$ cat src/rtl/instr_fetch_unit.sv
// Instruction fetch unit: PC register, req/ack imem fetch, valid/stall handshake, branch redirect on retire.
// Optional fetch timeout with sticky error is enabled by defining IFU_TIMEOUT_EN.
module instr_fetch_unit #(
  parameter int                ADDR_W      = 32,
  parameter logic [ADDR_W-1:0] RESET_PC    = '0,
  parameter int                TIMEOUT_CYC = 255
) (
  input  logic              clk,
  input  logic              rst_n,
  output logic              imem_req,
  output logic [ADDR_W-1:0] imem_addr,
  input  logic              imem_ack,
  input  logic [31:0]       imem_rdata,
  input  logic              stall,
  input  logic              branch_taken,
  input  logic [ADDR_W-1:0] branch_target,
  output logic              instr_valid,
  output logic [31:0]       instr,
  output logic [5:0]        opcode,
  output logic [10:0]       func,
  output logic [ADDR_W-1:0] pc,
  output logic              fetch_err
);

`ifdef IFU_TIMEOUT_EN
  typedef enum logic [1:0] {START, FETCH, HOLD, ERR} state_t;
`else
  typedef enum logic [1:0] {START, FETCH, HOLD} state_t;
`endif

  state_t state, state_nxt;
  logic   retire;
  logic   got_ack;

  // An ack only counts while a request is outstanding.
  assign got_ack = (state == FETCH) && imem_ack;

`ifdef IFU_TIMEOUT_EN
  localparam int CTR_W = (TIMEOUT_CYC < 2) ? 1 : $clog2(TIMEOUT_CYC);
  logic [CTR_W-1:0] to_ctr;
  logic             to_hit;

  assign to_hit = (state == FETCH) && !imem_ack && (to_ctr == CTR_W'(TIMEOUT_CYC - 1));

  always_ff @(posedge clk) begin
    if (!rst_n) begin
      to_ctr    <= '0;
      fetch_err <= 1'b0;
    end else begin
      if (state == FETCH && !imem_ack && !to_hit) to_ctr <= to_ctr + 1'b1;
      else                                        to_ctr <= '0;
      if (to_hit) fetch_err <= 1'b1;
    end
  end
`else
  localparam int unused_timeout_cyc = TIMEOUT_CYC;
  assign fetch_err = 1'b0;
`endif

  always_ff @(posedge clk) begin
    if (!rst_n) state <= START;
    else        state <= state_nxt;
  end

  always_comb begin
    state_nxt = state;
    imem_req  = 1'b0;
    retire    = 1'b0;
    unique case (state)
      START: state_nxt = FETCH;
      FETCH: begin
        imem_req = 1'b1;
        if (imem_ack) state_nxt = HOLD;
`ifdef IFU_TIMEOUT_EN
        else if (to_hit) state_nxt = ERR;
`endif
      end
      HOLD: begin
        if (instr_valid && !stall) begin
          retire    = 1'b1;
          state_nxt = FETCH;
        end
      end
`ifdef IFU_TIMEOUT_EN
      ERR: state_nxt = ERR;
`endif
      default: state_nxt = START;
    endcase
  end

  always_ff @(posedge clk) begin
    if (!rst_n) begin
      pc          <= RESET_PC;
      instr       <= '0;
      instr_valid <= 1'b0;
    end else begin
      if (got_ack) begin
        instr       <= imem_rdata;
        instr_valid <= 1'b1;
      end
      // Branch inputs are only meaningful on the retiring cycle.
      if (retire) begin
        pc          <= branch_taken ? {branch_target[ADDR_W-1:2], 2'b00} : pc + ADDR_W'(4);
        instr_valid <= 1'b0;
      end
    end
  end

  logic unused_tgt_lsb;
  assign unused_tgt_lsb = ^branch_target[1:0];

  assign imem_addr = pc;
  assign opcode    = instr[31:26];
  assign func      = instr[10:0];

endmodule

$ cat config.mk
export PLATFORM = ihp-sg13g2
export DESIGN_NAME = instr_fetch_unit
export DESIGN_NICKNAME = d
export VERILOG_FILES = /design/src/rtl/instr_fetch_unit.sv
export SDC_FILE = /design/constraint.sdc
export NUM_CORES = 1
export LEC_CHECK = 0
export BUFFER_PORTS_ARGS = -buffer_cell sg13g2_buf_2
export CELL_PAD_IN_SITES_DETAIL_PLACEMENT = 1
export CELL_PAD_IN_SITES_GLOBAL_PLACEMENT = 1
export CORE_UTILIZATION = 37
export DETAILED_ROUTE_END_ITERATION = 6
export GPL_TIMING_DRIVEN = 0
export PLACE_DENSITY_LB_ADDON = 0.15
export SKIP_LAST_GASP = 1
export SYNTH_ARGS = -nofsm -noshare
export SYNTH_HDL_FRONTEND = slang
export SYNTH_SLANG_ARGS = --single-unit
$ cat constraint.sdc
create_clock -name clk -period 1.95 [get_ports clk]
set_input_delay 0.195 -clock clk [delete_from_list [all_inputs] [get_ports clk]]
set_output_delay 0.195 -clock clk [all_outputs]
set_load 0.005 [all_outputs]
$ cat ihp-sg13g2_excerpts/config.mk
# Some lines of ihp-sg13g2/config.mk
# The design's config.mk overrides what is set with ?=.
export DONT_USE_CELLS += \
sg13g2_lgcp_1 \
sg13g2_sighold \
sg13g2_slgcp_1 \
sg13g2_dfrbp_2
export IO_PLACER_V ?= Metal2
export IO_PLACER_H ?= Metal3
export CORE_MARGIN ?= 17.5
export PLACE_DENSITY ?= 0.65
export MIN_ROUTING_LAYER    ?= Metal2
export MAX_ROUTING_LAYER    ?= Metal5
$ cat ihp-sg13g2_excerpts/tech.lef
# Some lines of ihp-sg13g2/lef/sg13g2_tech.lef
LAYER Metal1
  TYPE ROUTING ;
  DIRECTION HORIZONTAL ;
  PITCH 0.42 ;
  WIDTH 0.16 ;
END Metal1
LAYER Metal2
  TYPE ROUTING ;
  DIRECTION VERTICAL ;
  PITCH 0.48 ;
  WIDTH 0.20 ;
END Metal2
LAYER Metal3
  TYPE ROUTING ;
  DIRECTION HORIZONTAL ;
  PITCH 0.42 ;
  WIDTH 0.20 ;
END Metal3
LAYER Metal4
  TYPE ROUTING ;
  DIRECTION VERTICAL ;
  PITCH 0.48 ;
  WIDTH 0.20 ;
END Metal4
LAYER Metal5
  TYPE ROUTING ;
  DIRECTION HORIZONTAL ;
  PITCH 0.42 ;
  WIDTH 0.20 ;
END Metal5
# Some lines of ihp-sg13g2/lef/sg13g2_stdcell.lef
SITE CoreSite
  CLASS CORE ;
  SIZE 0.48 BY 3.78 ;
END CoreSite
$ cat ihp-sg13g2_excerpts/setRC.tcl
# Some lines of ihp-sg13g2/setRC.tcl
# kohm/um and pF/um, for estimates until the routed wires are extracted.
set_layer_rc -layer Metal2 -resistance 2.53519E-03 -capacitance 1.69121E-04
set_layer_rc -layer Metal3 -resistance 1.54329E-03 -capacitance 1.82832E-04
set_layer_rc -layer Metal4 -resistance 6.31424E-04 -capacitance 1.66454E-04
set_layer_rc -layer Metal5 -resistance 6.84051E-04 -capacitance 8.57431E-05
set_wire_rc -signal -resistance 2.07259E-03 -capacitance 1.73072E-04
set_wire_rc -clock -resistance 2.48603E-03 -capacitance 1.44812E-04
$ cat ihp-sg13g2_excerpts/cells.lib
/* Excerpt of the cell library that the flow read, with its values unchanged. Cells: for some kinds
   of gate, the type with the most instances after synthesis of run 1. It also covers part of the
   worst setup path after synthesis of run 1. Delay tables are given for some arcs of that path, cut
   to the rows and columns near its slews and loads. Of an arc's conditions, only those that set its
   delay on the path are kept. Other cells, attributes and tables are omitted. */
/* ihp-sg13g2/lib/sg13g2_stdcell_typ_1p20V_25C.lib */
library (sg13g2_stdcell_typ_1p20V_25C) {
  delay_model : table_lookup;
  capacitive_load_unit (1,pf);
  leakage_power_unit : "1pW";
  time_unit : "1ns";
  voltage_unit : "1V";
  input_threshold_pct_fall : 50;
  input_threshold_pct_rise : 50;
  nom_temperature : 25;
  nom_voltage : 1.2;
  output_threshold_pct_fall : 50;
  output_threshold_pct_rise : 50;
  slew_lower_threshold_pct_fall : 20;
  slew_lower_threshold_pct_rise : 20;
  slew_upper_threshold_pct_fall : 80;
  slew_upper_threshold_pct_rise : 80;
  operating_conditions (sg13g2_stdcell_typ_1p20V_25C) {
    process : 1;
    temperature : 25;
    voltage : 1.2;
  }
  lu_table_template (TIMING_DELAY_7x7ds1) {
    variable_1 : input_net_transition;
    variable_2 : total_output_net_capacitance;
  }
  cell (sg13g2_a21o_1) {
    area : 12.7008;
    pin (X) {
      direction : "output";
      function : "((A1*A2)+B1)";
      timing () {
        related_pin : "A2";
        timing_sense : positive_unate;
        timing_type : combinational;
        when : "!B1";
        cell_fall (TIMING_DELAY_7x7ds1) {
          index_1 ("0.0186, 0.0966, 0.174");
          index_2 ("0.001, 0.0234");
          values ( \
            "0.100553, 0.165033", \
            "0.131804, 0.196942", \
            "0.153553, 0.220067" \
          );
        }
      }
    }
    pin (A1) {
      direction : "input";
      capacitance : 0.00271758;
    }
    pin (A2) {
      direction : "input";
      capacitance : 0.00280734;
    }
    pin (B1) {
      direction : "input";
      capacitance : 0.00263163;
    }
  }
  cell (sg13g2_a21oi_1) {
    area : 9.072;
    cell_leakage_power : 114.477;
    pin (Y) {
      direction : "output";
      function : "!((A1*A2)+B1)";
    }
    pin (A1) {
      direction : "input";
      capacitance : 0.00301392;
    }
    pin (A2) {
      direction : "input";
      capacitance : 0.00304949;
    }
    pin (B1) {
      direction : "input";
      capacitance : 0.00287829;
    }
  }
  cell (sg13g2_buf_1) {
    area : 7.2576;
    cell_leakage_power : 110.317;
    pin (X) {
      direction : "output";
      function : "A";
    }
    pin (A) {
      direction : "input";
      capacitance : 0.00226339;
    }
  }
  cell (sg13g2_buf_4) {
    area : 14.5152;
    pin (X) {
      direction : "output";
      function : "A";
      timing () {
        related_pin : "A";
        timing_sense : positive_unate;
        timing_type : combinational;
        cell_fall (TIMING_DELAY_7x7ds1) {
          index_1 ("0.0186, 0.0966");
          index_2 ("0.001, 0.0936, 0.156");
          values ( \
            "0.0624446, 0.126646, 0.162059", \
            "0.0998451, 0.165055, 0.200625" \
          );
        }
      }
    }
    pin (A) {
      direction : "input";
      capacitance : 0.00370215;
    }
  }
  cell (sg13g2_dfrbpq_1) {
    area : 48.9888;
    cell_leakage_power : 510.516;
    pin (Q) {
      direction : "output";
      function : "IQ";
      timing () {
        related_pin : "CLK";
        timing_sense : non_unate;
        timing_type : rising_edge;
        cell_rise (TIMING_DELAY_7x7ds1) {
          index_1 ("0.0186, 0.0966");
          index_2 ("0.0234, 0.039, 0.0648");
          values ( \
            "0.221556, 0.264872, 0.336742", \
            "0.259702, 0.303134, 0.374646" \
          );
        }
      }
    }
    pin (CLK) {
      direction : "input";
      capacitance : 0.00276968;
    }
    pin (D) {
      direction : "input";
      capacitance : 0.00141962;
    }
    pin (RESET_B) {
      direction : "input";
      capacitance : 0.00508666;
    }
    ff (IQ,IQN) {
      clear : "RESET_B'";
      clocked_on : "CLK";
      next_state : "D";
    }
  }
  cell (sg13g2_nand2_1) {
    area : 7.2576;
    cell_leakage_power : 81.2456;
    pin (Y) {
      direction : "output";
      function : "!(A*B)";
    }
    pin (A) {
      direction : "input";
      capacitance : 0.00288593;
    }
    pin (B) {
      direction : "input";
      capacitance : 0.00297812;
    }
  }
  cell (sg13g2_nor3_2) {
    area : 16.3296;
    pin (Y) {
      direction : "output";
      function : "!(A+B+C)";
      timing () {
        related_pin : "A";
        timing_sense : negative_unate;
        timing_type : combinational;
        cell_rise (TIMING_DELAY_7x7ds1) {
          index_1 ("0.0186, 0.0966");
          index_2 ("0.001, 0.0468");
          values ( \
            "0.0698204, 0.274513", \
            "0.0948904, 0.301871" \
          );
        }
      }
    }
    pin (A) {
      direction : "input";
      capacitance : 0.00575969;
    }
    pin (B) {
      direction : "input";
      capacitance : 0.0057518;
    }
    pin (C) {
      direction : "input";
      capacitance : 0.00557185;
    }
  }
  cell (sg13g2_o21ai_1) {
    area : 9.072;
    cell_leakage_power : 126.64;
    pin (Y) {
      direction : "output";
      function : "!((A1+A2)*B1)";
    }
    pin (A1) {
      direction : "input";
      capacitance : 0.00337155;
    }
    pin (A2) {
      direction : "input";
      capacitance : 0.0033406;
    }
    pin (B1) {
      direction : "input";
      capacitance : 0.00320963;
    }
  }
  cell (sg13g2_or4_1) {
    area : 14.5152;
    pin (X) {
      direction : "output";
      function : "(A+B+C+D)";
      timing () {
        related_pin : "B";
        timing_sense : positive_unate;
        timing_type : combinational;
        cell_fall (TIMING_DELAY_7x7ds1) {
          index_1 ("0.174, 0.3294, 0.6408");
          index_2 ("0.001, 0.0234");
          values ( \
            "0.227657, 0.315357", \
            "0.258387, 0.349032", \
            "0.302247, 0.398725" \
          );
        }
      }
    }
    pin (A) {
      direction : "input";
      capacitance : 0.00258785;
    }
    pin (B) {
      direction : "input";
      capacitance : 0.00249715;
    }
    pin (C) {
      direction : "input";
      capacitance : 0.00246439;
    }
    pin (D) {
      direction : "input";
      capacitance : 0.00238229;
    }
  }
}
## Cells and area after synthesis of run 1, for the excerpt's cell types

Instances and area:

| cell | number | area (µm²) |
|---|---|---|
| buf_1 | 82 | 595.1 |
| a21oi_1 | 68 | 616.9 |
| dfrbpq_1 | 65 | 3,184.3 |
| o21ai_1 | 60 | 544.3 |
| nand2_1 | 52 | 377.4 |
| a21o_1 | 13 | 165.1 |
| buf_4 | 2 | 29.0 |
| or4_1 | 2 | 29.0 |
| nor3_2 | 1 | 16.3 |
| other types (25) | 149 | 1,498.4 |
| total | 494 | 7,055.9 |

## Slew, load and delay along the worst setup path after synthesis of run 1

OpenSTA, ideal clock, no wires.

- Path kind: register -> register
- Clock arrival at the launching flip-flop: 0.0000 ns

Arc by arc:

| cell | timing arc | transitions | input transition (ns) | load capacitance (pF) | arc delay (ns) | arrival at the output (ns) |
|---|---|---|---|---|---|---|
| dfrbpq_1 | CLK->Q | rise->rise | 0.0000 | 0.0286 | 0.2268 | 0.2268 |
| nand4_1 | B->Y | rise->fall | 0.1237 | 0.0226 | 0.2854 | 0.5121 |
| or4_1 | B->X | fall->fall | 0.2807 | 0.0036 | 0.2590 | 0.7711 |
| buf_4 | A->X | fall->fall | 0.0470 | 0.0212 | 0.0901 | 0.8612 |
| nor3_2 | A->Y | fall->rise | 0.0319 | 0.0294 | 0.2014 | 1.0626 |
| mux2_1 | S->X | rise->fall | 0.2193 | 0.0028 | 0.2074 | 1.2700 |
| a21o_1 | A2->X | fall->fall | 0.0356 | 0.0014 | 0.1086 | 1.3786 |

- Data arrival time: 1.3786 ns
- Required time: 1.8311 ns
- Setup slack: 0.4525 ns

==> flow_metrics.py, run 1 <==
metrics = {
    "sta": {
        "fmax_mhz": 552,
        "hold_viol": 0,
        "skew_ns": 0.00629,
        "maxSlewHeadroom": 0.841,
        "drv_fanout": 1,
        "rsz0062_at_grt": "true",
        "fin_hold_ws_ns": 0.0294,
        "final.min_clock_period_ns": 1.81,
        "setup_violations": 0,
        "worstMarginPinSlew_ns": 0.398,
        "final_max_slew_viol_count": 0,
        "period_share": 0.930,
    },
    "setup_path": {
        "path_cells": "buf_1 -> nand4_1 -> or4_1 -> buf_4 -> nor3_2 -> mux2_1 -> a21o_1",
        "start_kind": "register",
        "critPathKind": "reg -> reg",
        "slowest_delay_ns": 0.36,
        "crit_family": "simple AND/OR/NAND/NOR gates",
        "worst_path_max_delay_cell": "nand4_1",
        "cp.required_ns": 2.17,
        "worst_ep_arrival_time_ns": 2.03,
        "critPathBufInv": 2,
        "endpoint_kind": "register",
        "crit_fanout": 8,
    },
    "layout": {
        "seqCellArea_um2": 3180,
        "drive_above_1_share": 0.255,
        "layout.cells.non_filler": 809,
        "area_growth_syn_to_layout_pct": 40.6,
        "final_nets": 865,
        "fin_util": 0.529,
        "diodes": 0,
        "fillCellCount": 1410,
        "multi_input_area_um2": 3150,
    },
    "synth": {
        "seq_area_frac_synth": 0.451,
        "synth_cell_types": 34,
        "synth-seq-cells": 65,
        "synth_cells": 494,
        "syn_area_um2": 7060,
        "ys.warnings.count": 1,
        "syn_avg_cell_area_um2": 14.3,
    },
    "status": {
        "outcome": "finished, violations left",
        "violations": "fanout limit",
    },
    "route": {
        "metal2_length_um": 11900,
        "wl_per_cell_um": 27.9,
        "wl_metal4_um": 720,
        "drt-initial-drc-count": 244,
        "drc": 0,
        "final_antenna_net_count": 0,
        "viasPerCell": 5.46,
        "num_vias": 4414,
        "wl_metal3_um": 9960,
        "dr.pass1.iters": 4,
        "drt-total-wl_um": 22600,
    },
    "clock_network": {
        "clk_pin_slew_ns": 0.03,
        "clock-sinks": 65,
        "cts_made_buffers": 17,
        "ctsHtreeMaxLevel": 4,
        "clock_latency_ns": 0.34,
        "cts_tree": "built",
        "clockBufferDepth": 2,
        "cts-root-buf": "buf_4",
    },
    "flow_run": {
        "max_cap_viol_count": 0,
    },
    "grt": {
        "grt-ovfl-total": 0,
        "grt_pass1_vias": 4716,
        "grt_max_degree": 17,
        "grt_pass1_wl_um": 34200,
        "track_usage": 0.101,
        "antenna_found_initial": 0,
    },
    "die": {
        "core_area_um2": 18700,
        "die_area_um2": 30000,
        "n_tap_cell": 0,
        "chipHeight_um": 173,
        "pin_count": 185,
        "start_util": 0.376,
        "num_rows": 36,
        "die_w_um": 173,
    },
    "power": {
        "finalPower_w": 0.00319,
        "vdd_drop_max_v": 0.00640,
        "p_leak_nw": 518,
        "powerDensity_nw_per_um2": 322,
    },
    "placement": {
        "port_buffers": 176,
        "place_inst": 775,
        "hpwl_um": 18400,
        "gp_congestion": 0.561,
    },
    "hold_path": {
        "worstHoldPathType": "in -> reg",
    },
}
kinds of logic after synthesis:
kind of cell	synth area share
flip-flops	0.451
XOR/XNOR	0.00617
other	0.00206
AND/OR/NAND/NOR	0.215
multiplexers	0.0159
AO/OA/AOI/OAI	0.209
buffers and inverters	0.101
synth_stat cells:
library cell,instances,share of area
buf_8,1,0.0033
nand3b_1,2,0.0036
nand4_1,14,0.022
or2_1,2,0.0026
xnor2_1,1,0.0021
xor2_1,2,0.0041
mux2_1,4,0.010
buf_1,82,0.084
or3_1,1,0.0018
nor2b_1,4,0.0051
a221oi_1,4,0.0082
tiehi,1,0.0010
nand2_1,52,0.053
a21o_1,13,0.023
nor3_1,12,0.015
mux2_2,2,0.0057
nor3_2,1,0.0023
a22oi_1,8,0.012
dfrbpq_1,65,0.45
nor4_1,5,0.0077
inv_1,12,0.0093
and3_1,4,0.0072
nand3_1,17,0.022
or4_1,2,0.0041
nand2b_1,9,0.012
or2_2,1,0.0015
buf_4,2,0.0041
tielo,1,0.0010
nor2_1,25,0.026
and2_1,10,0.013
a21oi_1,68,0.087
nor4_2,2,0.0062
o21ai_1,60,0.077
and4_1,5,0.010
power breakdown:
group          total (W)  switching, W  internal, W
Sequential       0.00187     0.0000167      0.00185
Combinational   0.000259      0.000146     0.000112
Clock            0.00106      0.000420     0.000641
what timing repair did:
| item | in CTS | in global routing |
|---|---|---|
| pin swaps | 0 | 1 |
| gates resized for setup | 1 | 2 |
| hold buffers | 0 | 0 |
| setup buffers | 0 | 2 |
| setup endpoints to repair | 1 | 18 |
final cells by class:
type                    count  area share
plain buffers              85      0.0653
tie cells                  70      0.0512
flip-flops and latches     65       0.321
clock buffers              17      0.0395
inverters                  12     0.00659
clock inverters            15     0.00823
multi-input cells         330       0.317
repair buffers            215       0.191
registers in the layout, indices dropped and copies added, names as in the netlist:
| name | flops |
|---|---|
| imem_addr | 30 |
| instr | 32 |
| instr_valid | 1 |
| state | 2 |
layout by cell type (no fill, tap or decap), types with 8 or more instances in the layout:
cell type and n:
nor2_1 24, nand2_1 52, dfrbpq_1 65, a21oi_1 68, tiehi 65, nand3_1 17, o21ai_1 60, buf_2 178
nand4_1 14, nor3_1 12, inv_1 27, a22oi_1 8, buf_8 17, nand2b_1 9, buf_1 118, and2_1 10
a21o_1 13
stage by stage:
step                setup TNS (ns)  cell area, um^2  worst slack (ns)
detailed placement        -0.00719             9410          -0.00719
finish                           0             9920             0.137
global placement                 0             9150             0.223
CTS                              0             9890            0.0851
global route               -0.0784             9920           -0.0536
floorplan                        0             7550             0.452
metal layers:
metal   share of wire  vias up  global-route usage
Metal5              0        -                   0
Metal2           0.53     2022               0.258
Metal1              -     2286                   -
Metal4          0.032        0             0.00315
Metal3           0.44      106               0.155
tightest hold or removal path, delay by kind of cell:
family | cells | cell delay [ns]
simple gates | 1 | 0.03
compound gates | 1 | 0.05
buf+inv | 1 | 0.06
worst paths after layout:
kind	startpoint	end	slack [ns]	depth (start not counted)
worst max-delay path	imem_addr[7]	imem_addr[26]	0.14	7
worst min-delay path	imem_rdata[6]	instr[6]	0.03	3
worst max register to register	imem_addr[7]	imem_addr[26]	0.14	7
worst min register to register	instr[15]	instr[15]	0.31	2
(Power assumes the default switching activity.)
==> inputs of run 2 (changes only) <==
- CORE_UTILIZATION: 37 -> 25
- clock period: 1.95 -> 1.93 ns (I/O delays scaled with it)
==> run 2 against run 1 <==
  * The flow still finishes with violations (fanout limit)
  * Hold slack gained 0.035 ns
  * Routed wire length grew 9.6%
  * Highest routed layer unchanged
  * Register-to-register slack is essentially flat
==> flow_metrics.py, run 2 (same netlist as run 1, synthesis figures left out) <==
metrics = {
    "layout": {
        "largest_reg_flops": 32,
        "layout.cells.non_filler": 810,
        "regMostFlops": "instr",
        "final_common_cell": "buf_2",
        "final_nets": 866,
        "diodes": 0,
        "drive_above_1_share": 0.253,
        "layout_common_cells": "buf_2 (178), buf_1 (119), a21oi_1 (68), dfrbpq_1 (65), tiehi (65)",
        "area_growth_syn_to_layout_pct": 45.7,
    },
    "sta": {
        "maxSlewHeadroom": 0.820,
        "worstMarginPinSlew_ns": 0.450,
        "rsz0062_at_grt": "false",
        "hold_viol": 0,
        "skew_ns": 0.00330,
        "period_share": 0.930,
        "fmax_mhz": 557,
        "drv_fanout": 1,
        "final.min_clock_period_ns": 1.79,
        "setup_tns_ns": 0,
        "final_max_slew_viol_count": 0,
        "setup_violations": 0,
    },
    "setup_path": {
        "endpoint": "imem_addr[29]",
        "reg2reg_depth": 7,
        "worst_ep_arrival_time_ns": 1.98,
        "crit_path_start": "imem_addr[7]",
        "crit_fanout": 8,
        "reg2reg_slack_ns": 0.14,
        "endpoint_kind": "register",
        "critPathKind": "reg -> reg",
        "cp.required_ns": 2.11,
        "start_kind": "register",
        "rr_endpoint": "imem_addr[29]",
        "r2r-start": "imem_addr[7]",
    },
    "grt": {
        "grt_pass1_wl_um": 36300,
        "grt-ovfl-total": 0,
        "track_usage": 0.0803,
        "grt_max_degree": 17,
        "antenna_found_initial": 0,
        "grt_pass1_vias": 4708,
    },
    "power": {
        "powerDensity_nw_per_um2": 385,
        "finalPower_w": 0.00396,
        "vdd_drop_max_v": 0.00485,
        "p_leak_nw": 1080,
    },
    "route": {
        "viasPerCell": 5.33,
        "final_antenna_net_count": 0,
        "drc": 0,
        "wl_per_cell_um": 30.5,
        "dr.pass1.iters": 4,
        "num_vias": 4320,
        "drt-total-wl_um": 24700,
        "drt-initial-drc-count": 179,
    },
    "clock_network": {
        "clock-sinks": 65,
        "cts-root-buf": "buf_8",
        "clockBufferDepth": 2,
        "ctsHtreeMaxLevel": 4,
        "clk_pin_slew_ns": 0.03,
        "clock_latency_ns": 0.30,
        "cts_tree": "built",
        "ctsHoldBuffers": 0,
        "cts_made_buffers": 17,
    },
    "flow_run": {
        "max_cap_viol_count": 0,
    },
    "placement": {
        "place_inst": 775,
        "gp_congestion": 0.557,
        "hpwl_um": 20100,
        "port_buffers": 176,
    },
    "die": {
        "n_tap_cell": 0,
        "num_rows": 44,
        "start_util": 0.253,
        "chipHeight_um": 203,
        "core_area_um2": 27900,
        "pin_count": 185,
        "die_w_um": 203,
        "die_area_um2": 41200,
    },
    "hold_path": {
        "worstHoldPathType": "in -> reg",
    },
    "status": {
        "outcome": "finished, violations left",
        "violations": "fanout limit",
    },
}
-- run 2: worst min-delay path by stage --
stage          depth (start not counted)          start       endpoint  slack [ns]
2_1_floorplan                          2  imem_addr[13]  imem_addr[13]        0.29
3_3_place_gp                           2      instr[16]      instr[16]        0.30
3_5_place_dp                           2   imem_addr[3]   imem_addr[3]        0.30
4_1_cts                                3  imem_rdata[5]       instr[5]        0.04
5_1_grt                                3  imem_rdata[2]       instr[2]        0.03
6_report                               3  imem_rdata[0]       instr[0]        0.06
-- run 2: power breakdown --
| group | internal [W] | switching (W) |
|---|---|---|
| Clock | 0.00126 | 0.000536 |
| Sequential | 0.00187 | 0.0000169 |
| Combinational | 0.000114 | 0.000155 |
| Total | 0.00325 | 0.000708 |
-- run 2: repair_timing --
item | 4_1_cts | 5_1_grt
endpoints found under the hold margin | 0 | 0
setup buffers | 0 | 3
endpoints found under the setup margin | 0 | 10
resized for setup | 0 | 2
-- run 2: per-stage QoR --
step	worst slack (ns)	hold slack [ns]	cell area, um^2	util
finish	0.136	0.0647	10300	0.369
global route	0.00891	0.0333	10300	0.369
CTS	0.0960	0.0424	10200	0.368
detailed placement	0.104	0.300	9410	0.338
global placement	0.169	0.298	9150	0.328
floorplan	0.432	0.287	7550	-
-- run 2: area by class of cell --
type / instances / area, um^2
buffer: 85 / 648
clock buffer: 17 / 749
clock inverter: 15 / 81.6
fill: 2099 / 17600
inverter: 12 / 65.3
multi-input combinational: 330 / 3140
sequential: 65 / 3180
tie: 70 / 508
timing repair buffer: 216 / 1900
-- run 2: per-layer routing --
metal,routed length [um],vias up,part of all wire,GRT usage
Metal1,-,2280,-,-
Metal2,13200,2006,0.53,0.198
Metal3,11200,34,0.45,0.130
Metal4,311,0,0.013,0.000866
Metal5,0,-,0,0
-- run 2: critical path, cell delays in order, from the launching register on --
cell and delay (ns):
dfrbpq_1 0.18, buf_1 0.15, nand4_1 0.35, or4_1 0.27
buf_4 0.10, nor3_2 0.28, mux2_1 0.23, a21o_1 0.12
==> inputs of run 3 (changes only) <==
- CORE_MARGIN: not set -> 35
==> run 3 against run 2 <==
  * The run still ends with fanout limit unresolved
  * Flip-flop and latch count unchanged
  * Total power increased by 0.60%
  * Die area increased by 37%
  * Design area about the same
  * Count of clock-buffer cells in the layout unchanged
  * Via count increased by 0.97%
  * Clock power about the same
  * Clock skew increased by 0.0016 ns
  * Critical path type unchanged
==> flow_metrics.py, run 3 (same netlist as run 1, synthesis figures left out) <==
metrics = {
    "die": {
        "n_tap_cell": 0,
        "core_area_um2": 27200,
        "die_area_um2": 56600,
        "start_util": 0.259,
        "die_w_um": 238,
        "chipHeight_um": 238,
        "num_rows": 43,
        "pin_count": 185,
    },
    "clock_network": {
        "cts-root-buf": "buf_8",
        "clock-sinks": 65,
        "cts_tree": "built",
        "clk_pin_slew_ns": 0.03,
        "ctsHtreeMaxLevel": 4,
        "clockBufferDepth": 2,
        "cts_made_buffers": 17,
        "clock_latency_ns": 0.30,
    },
    "power": {
        "p_leak_nw": 1040,
        "internal_power_w": 0.00325,
        "seq_power_share": 0.475,
        "clockPowerShare": 0.457,
        "netSwitchingPower_w": 0.000731,
        "switching_share": 0.183,
        "powerDensity_nw_per_um2": 388,
        "vdd_drop_max_v": 0.00759,
        "p_comb_frac": 0.068,
    },
    "layout": {
        "largest_reg_flops": 32,
        "layout.cells.non_filler": 810,
        "area_growth_syn_to_layout_pct": 45.6,
        "layout_common_cells": "buf_2 (177), buf_1 (121), a21oi_1 (68), dfrbpq_1 (65), tiehi (65)",
        "final_nets": 866,
        "seqCellArea_um2": 3180,
        "final_common_cell": "buf_2",
        "regMostFlops": "instr",
        "multi_input_area_um2": 3150,
        "drive_above_1_share": 0.252,
        "fillCellCount": 2049,
        "diodes": 0,
    },
    "route": {
        "drc": 0,
        "final_antenna_net_count": 0,
        "wl_per_cell_um": 34.7,
        "num_vias": 4362,
        "dr.pass1.iters": 4,
        "viasPerCell": 5.39,
        "drt-total-wl_um": 28100,
        "drt-initial-drc-count": 148,
    },
    "sta": {
        "setup_tns_ns": 0,
        "hold_viol": 0,
        "drv_fanout": 1,
        "maxSlewHeadroom": 0.839,
        "skew_ns": 0.00491,
        "setup_violations": 0,
        "fmax_mhz": 552,
        "worstMarginPinSlew_ns": 0.403,
        "final.min_clock_period_ns": 1.81,
        "fin_hold_ws_ns": 0.0612,
        "final_max_slew_viol_count": 0,
        "period_share": 0.938,
        "rsz0062_at_grt": "false",
    },
    "placement": {
        "place_inst": 775,
        "port_buffers": 176,
        "gp_congestion": 0.565,
        "hpwl_um": 23400,
    },
    "setup_path": {
        "endpoint_kind": "register",
        "worst_ep_arrival_time_ns": 2.00,
        "cp.required_ns": 2.12,
        "r2r-start": "imem_addr[7]",
        "start_kind": "register",
        "crit_fanout": 8,
        "reg2reg_slack_ns": 0.12,
        "reg2reg_depth": 7,
        "critPathKind": "reg -> reg",
        "rr_endpoint": "imem_addr[29]",
    },
    "hold_path": {
        "worstHoldPathType": "in -> reg",
        "hold_end": "instr[0]",
        "hold_start": "imem_rdata[0]",
        "hold_depth": 3,
    },
    "grt": {
        "grt_pass1_wl_um": 40000,
        "grt-ovfl-total": 0,
        "track_usage": 0.0650,
        "grt_pass1_vias": 4737,
        "grt_max_degree": 17,
        "antenna_found_initial": 0,
    },
    "status": {
        "outcome": "finished, violations left",
        "violations": "fanout limit",
    },
    "flow_run": {
        "max_cap_viol_count": 0,
    },
}
-- run 3: per-layer routing --
metal,vias up,track usage,routed length (um)
Metal4,0,0,271
Metal1,2279,-,-
Metal2,2031,0.157,15100
Metal5,-,0,0
Metal3,52,0.108,12800
-- run 3: repair_timing --
action / CTS / global route
endpoints found under the setup margin: 0 / 13
hold buffers: 0 / 0
resized for setup: 0 / 1
setup buffers: 0 / 3
-- run 3: area by class of cell --
cell class | instances | share of cell area
sequential | 65 | 0.310
multi-input combinational | 330 | 0.306
timing repair buffer | 216 | 0.184
clock buffer | 17 | 0.0729
buffer | 85 | 0.0631
tie | 70 | 0.0495
clock inverter | 15 | 0.00795
inverter | 12 | 0.00636
-- run 3: worst max-delay path by stage --
stage / from / slack, ns / depth (start not counted) / end
2_1_floorplan: imem_addr[3] / 0.43 / 6 / imem_addr[26]
3_3_place_gp: imem_addr[2] / 0.16 / 6 / imem_addr[29]
3_5_place_dp: stall / 0.05 / 9 / imem_addr[12]
4_1_cts: imem_addr[2] / 0.03 / 7 / imem_addr[29]
5_1_grt: imem_addr[7] / 0.03 / 7 / imem_addr[26]
6_report: imem_addr[7] / 0.12 / 7 / imem_addr[29]
-- run 3: metrics by stage --
step           worst slack, ns  power [W]  cell area (um^2)  utilization
2_1_floorplan            0.432    0.00202              7550            -
5_1_grt                 0.0295    0.00413             10300        0.377
3_3_place_gp             0.163    0.00216              9150        0.336
6_report                 0.120    0.00398             10300        0.377
3_5_place_dp            0.0492    0.00218              9410        0.346
4_1_cts                 0.0328    0.00403             10200        0.376
-- run 3: worst max-delay path, cell delays in order (launching register included) --
cell	delay, ns
dfrbpq_1	0.18
buf_1	0.15
nand4_1	0.35
or4_1	0.27
buf_4	0.11
nor3_2	0.29
mux2_1	0.23
a21o_1	0.11
-- run 3: power by group through the flow --
stage	clock (W)	sequential [W]	combinational, W
after floorplan	0	0.00190	0.000115
after global placement	0	0.00191	0.000253
after detailed placement	0	0.00191	0.000275
after CTS	0.00186	0.00189	0.000276
after global routing	0.00193	0.00189	0.000307
final	0.00182	0.00189	0.000272
